## src/rtl/mem_arbiter_pkg.sv

```systemverilog
// Shared encodings for the two-port memory arbiter: FSM states and port indices.
package mem_arbiter_pkg;

   typedef enum logic [1:0] {
      IDLE    = 2'd0,
      GRANT_I = 2'd1,
      GRANT_D = 2'd2
   } arb_state_e;

   localparam logic PORT_I = 1'b0;
   localparam logic PORT_D = 1'b1;

endpackage

```

## src/rtl/mem_arbiter.sv

```systemverilog
// Round-robin arbiter sharing one memory port between the I-cache and D-cache.
// One transaction at a time; registered request, combinational completion routing.
module mem_arbiter
   import mem_arbiter_pkg::*;
#(
   parameter int ADDR_W = 32,
   parameter int DATA_W = 32
) (
   input  logic              clk,
   input  logic              rst,
   input  logic [ADDR_W-1:0] i_req_addr,
   input  logic [DATA_W-1:0] i_req_wdata,
   input  logic              i_req_wr,
   input  logic              i_req_valid,
   output logic [DATA_W-1:0] i_req_rdata,
   output logic              i_req_ready,
   input  logic [ADDR_W-1:0] d_req_addr,
   input  logic [DATA_W-1:0] d_req_wdata,
   input  logic              d_req_wr,
   input  logic              d_req_valid,
   output logic [DATA_W-1:0] d_req_rdata,
   output logic              d_req_ready,
   output logic [ADDR_W-1:0] mem_req_addr,
   output logic [DATA_W-1:0] mem_wr_data,
   output logic              mem_req_wr,
   output logic              mem_req_valid,
   input  logic [DATA_W-1:0] mem_req_data,
   input  logic              mem_req_ready,
   output logic [1:0]        grant
);

   arb_state_e        state_q, state_d;
   logic              last_grant_q, last_grant_d;
   logic [ADDR_W-1:0] addr_q, addr_d;
   logic [DATA_W-1:0] wdata_q, wdata_d;
   logic              wr_q, wr_d;
   logic              valid_q, valid_d;
   logic              pick_i;

   always_ff @(posedge clk) begin
      if (rst) begin
         state_q      <= IDLE;
         last_grant_q <= PORT_D;
         addr_q       <= '0;
         wdata_q      <= '0;
         wr_q         <= 1'b0;
         valid_q      <= 1'b0;
      end else begin
         state_q      <= state_d;
         last_grant_q <= last_grant_d;
         addr_q       <= addr_d;
         wdata_q      <= wdata_d;
         wr_q         <= wr_d;
         valid_q      <= valid_d;
      end
   end

   always_comb begin
      state_d      = state_q;
      last_grant_d = last_grant_q;
      addr_d       = addr_q;
      wdata_d      = wdata_q;
      wr_d         = wr_q;
      valid_d      = valid_q;
      // I wins when alone, or on a tie when D owned the port last.
      pick_i       = i_req_valid & (~d_req_valid | (last_grant_q == PORT_D));

      case (state_q)
         IDLE: begin
            if (pick_i) begin
               state_d      = GRANT_I;
               last_grant_d = PORT_I;
               addr_d       = i_req_addr;
               wdata_d      = i_req_wdata;
               wr_d         = i_req_wr;
               valid_d      = 1'b1;
            end else if (d_req_valid) begin
               state_d      = GRANT_D;
               last_grant_d = PORT_D;
               addr_d       = d_req_addr;
               wdata_d      = d_req_wdata;
               wr_d         = d_req_wr;
               valid_d      = 1'b1;
            end
         end
         GRANT_I, GRANT_D: begin
            // Requester dropping valid does not abort; only memory completion ends it.
            if (mem_req_ready) begin
               state_d = IDLE;
               valid_d = 1'b0;
            end
         end
         default: begin
            state_d = IDLE;
            valid_d = 1'b0;
         end
      endcase
   end

   assign mem_req_addr  = addr_q;
   assign mem_wr_data   = wdata_q;
   assign mem_req_wr    = wr_q;
   assign mem_req_valid = valid_q;

   assign i_req_rdata = mem_req_data;
   assign d_req_rdata = mem_req_data;
   assign i_req_ready = (state_q == GRANT_I) & mem_req_ready;
   assign d_req_ready = (state_q == GRANT_D) & mem_req_ready;
   assign grant       = {state_q == GRANT_D, state_q == GRANT_I};

endmodule
```

## config.mk

```make
export PLATFORM = ihp-sg13g2
export DESIGN_NAME = mem_arbiter
export DESIGN_NICKNAME = d
export VERILOG_FILES = /design/src/rtl/mem_arbiter_pkg.sv /design/src/rtl/mem_arbiter.sv
export SDC_FILE = /design/constraint.sdc
export NUM_CORES = 1
export LEC_CHECK = 0
export ABC_CLOCK_PERIOD_IN_PS = 1100
export BUFFER_PORTS_ARGS = -buffer_cell sg13g2_buf_2
export CAP_MARGIN = 20
export CORE_UTILIZATION = 40
export DETAILED_ROUTE_END_ITERATION = 10
export HOLD_SLACK_MARGIN = 0.03
export PLACE_DENSITY = 0.81
export SETUP_SLACK_MARGIN = 0.02
export SYNTH_ARGS = -nofsm -noshare
export SYNTH_HDL_FRONTEND = slang
export SYNTH_SLANG_ARGS = --single-unit
```

## constraint.sdc

```tcl
create_clock -name clk -period 1.1 [get_ports clk]
set_input_delay 0.11 -clock clk [delete_from_list [all_inputs] [get_ports clk]]
set_output_delay 0.11 -clock clk [all_outputs]
set_load 0.03 [all_outputs]
```

## ihp-sg13g2_excerpts/config.mk

```make
# Some lines of ihp-sg13g2/config.mk
# A value set with ?= is a default, which the design's own settings replace.
export DONT_USE_CELLS += \
sg13g2_lgcp_1 \
sg13g2_sighold \
sg13g2_slgcp_1 \
sg13g2_dfrbp_2
export IO_PLACER_V ?= Metal2
export IO_PLACER_H ?= Metal3
export CORE_MARGIN ?= 17.5
export PLACE_DENSITY ?= 0.65
export MIN_ROUTING_LAYER    ?= Metal2
export MAX_ROUTING_LAYER    ?= Metal5
```

## ihp-sg13g2_excerpts/tech.lef

```lef
# Some lines of ihp-sg13g2/lef/sg13g2_tech.lef
LAYER Metal1
  TYPE ROUTING ;
  DIRECTION HORIZONTAL ;
  PITCH 0.42 ;
  WIDTH 0.16 ;
END Metal1
LAYER Metal2
  TYPE ROUTING ;
  DIRECTION VERTICAL ;
  PITCH 0.48 ;
  WIDTH 0.20 ;
END Metal2
LAYER Metal3
  TYPE ROUTING ;
  DIRECTION HORIZONTAL ;
  PITCH 0.42 ;
  WIDTH 0.20 ;
END Metal3
LAYER Metal4
  TYPE ROUTING ;
  DIRECTION VERTICAL ;
  PITCH 0.48 ;
  WIDTH 0.20 ;
END Metal4
LAYER Metal5
  TYPE ROUTING ;
  DIRECTION HORIZONTAL ;
  PITCH 0.42 ;
  WIDTH 0.20 ;
END Metal5
# Some lines of ihp-sg13g2/lef/sg13g2_stdcell.lef
SITE CoreSite
  CLASS CORE ;
  SIZE 0.48 BY 3.78 ;
END CoreSite
```

## ihp-sg13g2_excerpts/setRC.tcl

```tcl
# Some lines of ihp-sg13g2/setRC.tcl
# kohm/um and pF/um, for estimates until the routed wires are extracted.
set_layer_rc -layer Metal2 -resistance 2.53519E-03 -capacitance 1.69121E-04
set_layer_rc -layer Metal3 -resistance 1.54329E-03 -capacitance 1.82832E-04
set_layer_rc -layer Metal4 -resistance 6.31424E-04 -capacitance 1.66454E-04
set_layer_rc -layer Metal5 -resistance 6.84051E-04 -capacitance 8.57431E-05
set_wire_rc -signal -resistance 2.07259E-03 -capacitance 1.73072E-04
set_wire_rc -clock -resistance 2.48603E-03 -capacitance 1.44812E-04
```

## ihp-sg13g2_excerpts/cells.lib

```liberty
/* Parts of the Liberty data used for synthesis and timing (excerpt, values as in the source). It
   holds, for a selection of cell families, the type with the most instances after synthesis. It
   also covers part of the worst setup path after synthesis. Delay tables are given for some arcs of
   that path, cut to the rows and columns near its slews and loads. Where several tables fit an
   arc's edges, the slowest sets its delay; tables that set no delay on this path are left out. The
   other tables are samples, cut to their first index points. Everything else is left out. */
/* ihp-sg13g2/lib/sg13g2_stdcell_typ_1p20V_25C.lib */
library (sg13g2_stdcell_typ_1p20V_25C) {
  delay_model : table_lookup;
  capacitive_load_unit (1,pf);
  leakage_power_unit : "1pW";
  time_unit : "1ns";
  voltage_unit : "1V";
  nom_temperature : 25;
  nom_voltage : 1.2;
  operating_conditions (sg13g2_stdcell_typ_1p20V_25C) {
    process : 1;
    temperature : 25;
    voltage : 1.2;
  }
  lu_table_template (TIMING_DELAY_7x7ds1) {
    variable_1 : input_net_transition;
    variable_2 : total_output_net_capacitance;
  }
  power_lut_template (passive_POWER_7x1ds1) {
    variable_1 : input_transition_time;
  }
  cell (sg13g2_a21oi_1) {
    area : 9.072;
    cell_leakage_power : 114.477;
    pin (Y) {
      direction : "output";
      function : "!((A1*A2)+B1)";
      max_capacitance : 0.3;
      timing () {
        related_pin : "A1";
        timing_sense : negative_unate;
        timing_type : combinational;
        cell_rise (TIMING_DELAY_7x7ds1) {
          index_1 ("0.0186, 0.0966, 0.174");
          index_2 ("0.001, 0.0234");
          values ( \
            "0.0469102, 0.178703", \
            "0.0726478, 0.211162", \
            "0.0867366, 0.238452" \
          );
        }
      }
    }
    pin (A1) {
      direction : "input";
      capacitance : 0.00301392;
    }
    pin (A2) {
      direction : "input";
      capacitance : 0.00304949;
    }
    pin (B1) {
      direction : "input";
      capacitance : 0.00287829;
    }
  }
  cell (sg13g2_a22oi_1) {
    area : 10.8486;
    pin (Y) {
      direction : "output";
      function : "!((A1*A2)+(B1*B2))";
      max_capacitance : 0.3;
      timing () {
        related_pin : "A2";
        timing_sense : negative_unate;
        timing_type : combinational;
        when : "(A1 * B1)";
        cell_fall (TIMING_DELAY_7x7ds1) {
          index_1 ("0.0186, 0.0966");
          index_2 ("0.001, 0.0234");
          values ( \
            "0.0483823, 0.143352", \
            "0.0785711, 0.180684" \
          );
        }
      }
    }
    pin (A1) {
      direction : "input";
      capacitance : 0.00310361;
    }
    pin (A2) {
      direction : "input";
      capacitance : 0.00309569;
    }
    pin (B1) {
      direction : "input";
      capacitance : 0.00303787;
    }
    pin (B2) {
      direction : "input";
      capacitance : 0.00301539;
    }
  }
  cell (sg13g2_buf_1) {
    area : 7.2576;
    cell_leakage_power : 110.317;
    pin (X) {
      direction : "output";
      function : "A";
      max_capacitance : 0.3;
    }
    pin (A) {
      direction : "input";
      capacitance : 0.00226339;
    }
  }
  cell (sg13g2_buf_8) {
    area : 23.5872;
    pin (X) {
      direction : "output";
      function : "A";
      max_capacitance : 2.4;
      timing () {
        related_pin : "A";
        timing_sense : positive_unate;
        timing_type : combinational;
        cell_rise (TIMING_DELAY_7x7ds1) {
          index_1 ("0.0186, 0.0966, 0.174");
          index_2 ("0.001, 0.1872");
          values ( \
            "0.0558704, 0.128711", \
            "0.0936785, 0.167695", \
            "0.118276, 0.194256" \
          );
        }
      }
    }
    pin (A) {
      direction : "input";
      capacitance : 0.00856578;
    }
  }
  cell (sg13g2_dfrbpq_1) {
    area : 48.9888;
    cell_leakage_power : 510.516;
    pin (Q) {
      direction : "output";
      function : "IQ";
      max_capacitance : 0.3;
      timing () {
        related_pin : "CLK";
        timing_sense : non_unate;
        timing_type : rising_edge;
        cell_fall (TIMING_DELAY_7x7ds1) {
          index_1 ("0.0186, 0.0966");
          index_2 ("0.001, 0.0234, 0.039");
          values ( \
            "0.154285, 0.209118, 0.243731", \
            "0.191894, 0.246853, 0.281603" \
          );
        }
      }
    }
    pin (CLK) {
      direction : "input";
      capacitance : 0.00276968;
      internal_power () {
        rise_power (passive_POWER_7x1ds1) {
          index_1 ("0.0186, 0.0966, 0.174");
          values ( \
            "0.0110468, 0.0106605, 0.0106869" \
          );
        }
      }
    }
    pin (D) {
      direction : "input";
      capacitance : 0.00141962;
    }
    pin (RESET_B) {
      direction : "input";
      capacitance : 0.00508666;
    }
    ff (IQ,IQN) {
      clear : "RESET_B'";
      clocked_on : "CLK";
      next_state : "D";
    }
  }
  cell (sg13g2_nand2_1) {
    area : 7.2576;
    cell_leakage_power : 81.2456;
    pin (Y) {
      direction : "output";
      function : "!(A*B)";
      max_capacitance : 0.3;
    }
    pin (A) {
      direction : "input";
      capacitance : 0.00288593;
    }
    pin (B) {
      direction : "input";
      capacitance : 0.00297812;
    }
  }
  cell (sg13g2_nor3_2) {
    area : 16.3296;
    pin (Y) {
      direction : "output";
      function : "!(A+B+C)";
      max_capacitance : 0.6;
      timing () {
        related_pin : "B";
        timing_sense : negative_unate;
        timing_type : combinational;
        cell_rise (TIMING_DELAY_7x7ds1) {
          index_1 ("0.0186, 0.0966");
          index_2 ("0.001, 0.0468");
          values ( \
            "0.0646975, 0.269395", \
            "0.0892436, 0.298488" \
          );
        }
      }
    }
    pin (A) {
      direction : "input";
      capacitance : 0.00575969;
    }
    pin (B) {
      direction : "input";
      capacitance : 0.0057518;
    }
    pin (C) {
      direction : "input";
      capacitance : 0.00557185;
    }
  }
  cell (sg13g2_or2_1) {
    area : 9.072;
    pin (X) {
      direction : "output";
      function : "(A+B)";
      max_capacitance : 0.3;
      timing () {
        related_pin : "B";
        timing_sense : positive_unate;
        timing_type : combinational;
        cell_fall (TIMING_DELAY_7x7ds1) {
          index_1 ("0.0186, 0.0966, 0.174");
          index_2 ("0.001, 0.0234, 0.039");
          values ( \
            "0.0860163, 0.150795, 0.186651", \
            "0.117977, 0.183621, 0.219802", \
            "0.140645, 0.207804, 0.244218" \
          );
        }
      }
    }
    pin (A) {
      direction : "input";
      capacitance : 0.00246875;
    }
    pin (B) {
      direction : "input";
      capacitance : 0.00229712;
    }
  }
}
```

* Yosys cells after proc, flatten, opt, wreduce, memory -nomap -nowiden
Cells that the tools add are included.
** Word-level totals
- ROM bits :: 0
- Register bits after elaboration :: 69
- Bits in writable memories :: 0
- Latch bits :: 0
- Memories :: 0
- Word-level logic and storage cells :: 35
- Input port bits :: 167
- Output and inout bits :: 134
** Operators by class
- Add/sub/neg operators :: 0
- Bitwise logic cells :: 5
- Equal/unequal tests :: 4
- Muxes and demuxes :: 15
- $mul :: 0
- Shift-type cells :: 0
- Reduce and logical (&&, ||, !) cells :: 5
- Div/mod/pow operators :: 0
- Order comparisons :: 0
** Operators by type and width (count)
- $mux 32 :: 4
- $mux 1 :: 6
- $mux 2 :: 3
- $pmux 2 s2 :: 1
- $reduce_and 2->1 :: 2
- $and 1x1->1 :: 3
- $ne 3x3->1 const B :: 1
- $eq 2x1->1 const B :: 1
- $eq 2x2->1 const B :: 1
- $logic_not 2->1 :: 1
- $ne 2x2->1 const B :: 1
- $pmux 1 s2 :: 1
- $reduce_bool 2->1 :: 1
- $reduce_or 2->1 :: 1
- $not 1->1 :: 1
- $or 1x1->1 :: 1

* Longest topological paths before layout
- Depth after elaboration :: 5
- Gate-level depth with buffers :: 7
- Gate-level depth less buffers :: 4

* Worst setup path before layout
OpenSTA, ideal clock, no wires.
- Path kind :: register to register
- Start :: register state_q[0]
- End :: register addr_q[0], in the netlist mem_req_addr[0]
- Period minus slack after synthesis :: 0.907 ns
- Cell stages (with the launch flop) :: 7
- Path buffers :: 2
- Arrival :: 0.781 ns
- Required time :: 0.974 ns
- Slack :: 0.193 ns
- Library setup time :: 0.126 ns
- Cell sequence :: dfrbpq_1 -> or2_1 -> nor3_2 -> buf_8 -> buf_8 -> a22oi_1 -> a21oi_1
** Between the ends
- Word-level cells in the longest chain between the ends :: 2
** Ends and longest elaborated chain
- start: declaration :: line mem_arbiter.sv:32 : arb_state_e state_q, state_d;
- start signal: assignment :: line mem_arbiter.sv:49 : state_q <= state_d;
- $logic_not 2->1 :: line mem_arbiter.sv:68 : case (state_q)
- $reduce_and 2->1 (no line)
- end signal: assignment :: line mem_arbiter.sv:51 : addr_q <= addr_d;
- end: declaration :: line mem_arbiter.sv:34 : logic [ADDR_W-1:0] addr_q, addr_d;
Every way passes these cells.
A chain may end at the register's enable or synchronous reset.

* Worst setup path after layout
- Start :: register state_q[0]
- End :: output port i_req_ready
** Between the ends
- Word-level cells in the longest chain between the ends :: 2
** Ends and longest elaborated chain
- $eq 2x1->1 :: line mem_arbiter.sv:107 : assign i_req_ready = (state_q == GRANT_I) & mem_req_ready;
- $and 1x1->1 :: line mem_arbiter.sv:107
- end: declaration :: line mem_arbiter.sv:16 : output logic i_req_ready,
Every way passes these cells.

* The excerpt's cells in the synthesized netlist
** Cells by type
- buf_1 :: count 74, area 537.1 sq um
- dfrbpq_1 :: count 69, area 3380.2 sq um
- a21oi_1 :: count 69, area 626.0 sq um
- nand2_1 :: count 66, area 479.0 sq um
- a22oi_1 :: count 65, area 705.2 sq um
- buf_8 :: count 6, area 141.5 sq um
- nor3_2 :: count 1, area 16.3 sq um
- or2_1 :: count 1, area 9.1 sq um
- types not in the excerpt (11) :: count 32, area 310.3 sq um
- all cells :: count 383, area 6204.6 sq um

* Slew, load and delay along the worst setup path after synthesis
OpenSTA, ideal clock, no wires.
** Launch
- Path kind :: register to register
- Clock arrival at the launching flip-flop :: 0.0000 ns
** Arcs
- dfrbpq_1 :: timing arc CLK to Q, transitions rise to fall, input slew 0.0000 ns, fanout 6, load capacitance 0.0189 pF, arc delay 0.1891 ns, arrival at the output 0.1891 ns
- or2_1 :: timing arc B to X, transitions fall to fall, input slew 0.0658 ns, fanout 2, load capacitance 0.0089 pF, arc delay 0.1284 ns, arrival at the output 0.3175 ns
- nor3_2 :: timing arc B to Y, transitions fall to rise, input slew 0.0457 ns, fanout 3, load capacitance 0.0140 pF, arc delay 0.1319 ns, arrival at the output 0.4494 ns
- buf_8 :: timing arc A to X, transitions rise to rise, input slew 0.1247 ns, fanout 10, load capacitance 0.0537 pF, arc delay 0.1238 ns, arrival at the output 0.5732 ns
- buf_8 :: timing arc A to X, transitions rise to rise, input slew 0.0440 ns, fanout 10, load capacitance 0.0315 pF, arc delay 0.0802 ns, arrival at the output 0.6534 ns
- a22oi_1 :: timing arc A2 to Y, transitions rise to fall, input slew 0.0302 ns, fanout 1, load capacitance 0.0030 pF, arc delay 0.0616 ns, arrival at the output 0.7150 ns
- a21oi_1 :: timing arc A1 to Y, transitions fall to rise, input slew 0.0687 ns, fanout 1, load capacitance 0.0014 pF, arc delay 0.0659 ns, arrival at the output 0.7809 ns
** At the end point
- Arrival :: 0.7809 ns
- Required time :: 0.9738 ns
- Slack :: 0.1929 ns

==> reports/results.txt <==
CTS tree = done
Crit share post-route = 0.967
Initial antenna violation count = 0
DR iter-0 viols = 309
Seq cells post-synth = 69
Die Y-Extent = 160 um
Setup Skew = 0.00188 ns
Share of cells above drive strength 1 = 0.337
N_diodes = 0
Iteration count of the initial detailed-routing pass = 4
Mapped cell area = 6210 um^2
GR Overflow Total = 0
Post-route ant nets = 0
Worst Max-Slew Pin Slew = 0.188 ns
Worst-path clk slew = 0.03 ns
Routed vias = 4367
Hold endpoint = mem_req_addr[23]
Critical register-to-register path startpoint = state_q[1]
Rel. slew slack = 0.925
Violated checks = fanout limit
HP Class = input pin to register
RSZ-0062 raised after global routing = true
Synth Warn # = 1
Max-fanout violation count = 1
Die width = 160 um
CTS Sinks = 69
Max VDD drop = 12600 uV
CP required = 0.99 ns
# IOs = 301
Row cnt = 32
Reg area = 3380 um^2
Die footprint = 25500 um^2
Max-Cap Viols = 0
Cell count after synthesis = 383
Hpwl dp = 14.4 mm
Area of the multi-input gates = 2000 um^2
Leading area contributor after synthesis = dfrbpq_1
Final RePlAce weighted congestion = 0.581
Worst-Skew Late Latency = 0.33 ns
Core Area = 15000 um^2
Root Buffer = buf_4
Fmax = 940 MHz
Yosys cell types = 19
Nets = 942
Sequential cell area fraction in the yosys report = 0.545
Fill cells = 597
Reg-to-Reg End = mem_wr_data[19]
Syn avg cell area = 16.2 um^2
Crit path DAT = 0.95 ns
Final wirelength = 23.2 mm
Critical path type = register to output pin
Post-synth top area share = 0.545
CTS H-tree depth = 4
Largest net degree at the start of global routing = 17
Worst path setup slack after routing = 0.0361 ns
Port bufs = 204
Leakage power = 365 nW
Cts bufs inserted = 17
Crit end category = output pin
DR WL/cell = 29.6 um
P per Cell Area = 650 nW/um^2
Vias in the first global route = 4241
Via density per instance = 5.57
Fin. Hold Viols = 0
P&R area growth vs syn = 78.7%
Initial Utilization = 0.414
Post-layout minimum cycle time = 1.06 ns
DRC viols = 0
Hold Crit Depth = 3
Tap cells = 0
Area contributors post-synth = dfrbpq_1 (54%), a22oi_1 (11%), a21oi_1 (10%)
Status = complete, but fails checks
Reg2reg setup slack = 0.06 ns
First-pass GRT wire length = 33.2 mm
Hold path startpoint = d_req_addr[23]
Total GRT Usage = 0.119
Clock Path Buffers = 2
Top fanout value on the critical path = 4
Worst setup SP type = register
Hold WS = 0.0405 ns
R2R depth = 6
Pre-CTS worst setup slack = 0.00107 ns
Slew Limit Fails = 0
Final setup viols = 0
[where the power goes]
group	total [mW]	switching, mW	internal [mW]
clock network	1.85	0.721	1.12
logic	1.58	0.782	0.796
registers	3.79	0.0934	3.69
total	7.21	1.60	5.61
[stage by stage]
step	TNS, ns	cells	power, mW	utilization	cell area (um^2)
floorplan	0	451	4.61	-	6700
global placement	0	615	4.92	0.550	8240
detailed placement	0	615	4.96	0.550	8240
CTS	-0.00710	774	7.11	0.725	10900
global route	-0.0476	784	7.49	0.741	11100
finish	0	784	7.21	0.741	11100
[critical path, stage by stage (launching register included)]
cell,delay (ns)
dfrbpq_2,0.21
buf_8,0.08
nor2b_2,0.13
and2_1,0.12
buf_8,0.09
[cells in the mapped netlist]
cell type,instances
a21oi_1,69
nor2_2,1
or2_1,1
nor2_1,3
o21ai_1,3
buf_1,74
nor2b_1,3
nor3_2,1
and3_1,1
buf_4,4
inv_1,2
and2_1,2
a22oi_1,65
nand3b_1,2
buf_2,10
dfrbpq_1,69
nand2_1,66
tiehi,1
buf_8,6
[flip-flops by register name, summed over array words and instances (netlist names)]
| signal | flops |
|---|---|
| mem_req_addr | 32 |
| mem_wr_data | 32 |
| state_q | 2 |
| last_grant_q | 1 |
| mem_req_valid | 1 |
| mem_req_wr | 1 |
[cell families after synthesis]
logic type / Yosys count / synth area share
AOI/OAI and AO/OA: 137 / 0.219
buffers and inverters: 96 / 0.135
and+or+nand+nor: 80 / 0.100
DFF: 69 / 0.545
other: 1 / 0.00117
[how the worst max path moves through the flow]
| stage | from | end | cells after the start |
|---|---|---|---|
| floorplan | state_q[0] | mem_req_addr[0] | 6 |
| global placement | d_req_valid | mem_wr_data[21] | 6 |
| detailed placement | d_req_valid | mem_wr_data[30] | 6 |
| CTS | state_q[0] | d_req_ready | 4 |
| global route | state_q[0] | i_req_ready | 4 |
| finish | state_q[0] | i_req_ready | 4 |
[cells in the final DEF, fill, tap and decap left out, drive strengths merged]
master | netlist | final
and3 | 1 | 1
dlygate4sd3 | 0 | 131
a21oi | 69 | 69
nor2 | 4 | 4
and2 | 2 | 2
dfrbpq | 69 | 69
or2 | 1 | 1
nand3b | 2 | 2
nor3 | 1 | 1
o21ai | 3 | 3
buf | 94 | 285
tiehi | 1 | 69
inv | 2 | 13
nand2 | 66 | 66
nor2b | 3 | 3
a22oi | 65 | 65
[final cells by class]
cell class,instances,share of cell area
multi-input cells,217,0.181
clock inverters,11,0.00540
tie cells,69,0.0451
flip-flops and latches,69,0.305
repair buffers,399,0.427
inverters,2,0.000981
clock buffers,17,0.0353
[what timing repair did]
| action | in CTS | in global routing |
|---|---|---|
| gates resized for setup | 10 | 24 |
| pin swaps | 1 | 9 |
| setup buffers | 1 | 9 |
| setup endpoints to repair | 13 | 52 |
| endpoints found under the hold margin | 67 | 1 |
| hold buffers | 130 | 1 |
[routing by layer]
metal   GRT usage  wire [um]  share of wire  vias up
Metal4     0.0234       2340           0.10        4
Metal3      0.148       8290           0.36      296
Metal2      0.330      12500           0.54     2004
Metal1          -          -              -     2063
Metal5          0         11        0.00047        -
(Power assumes the default switching activity.)
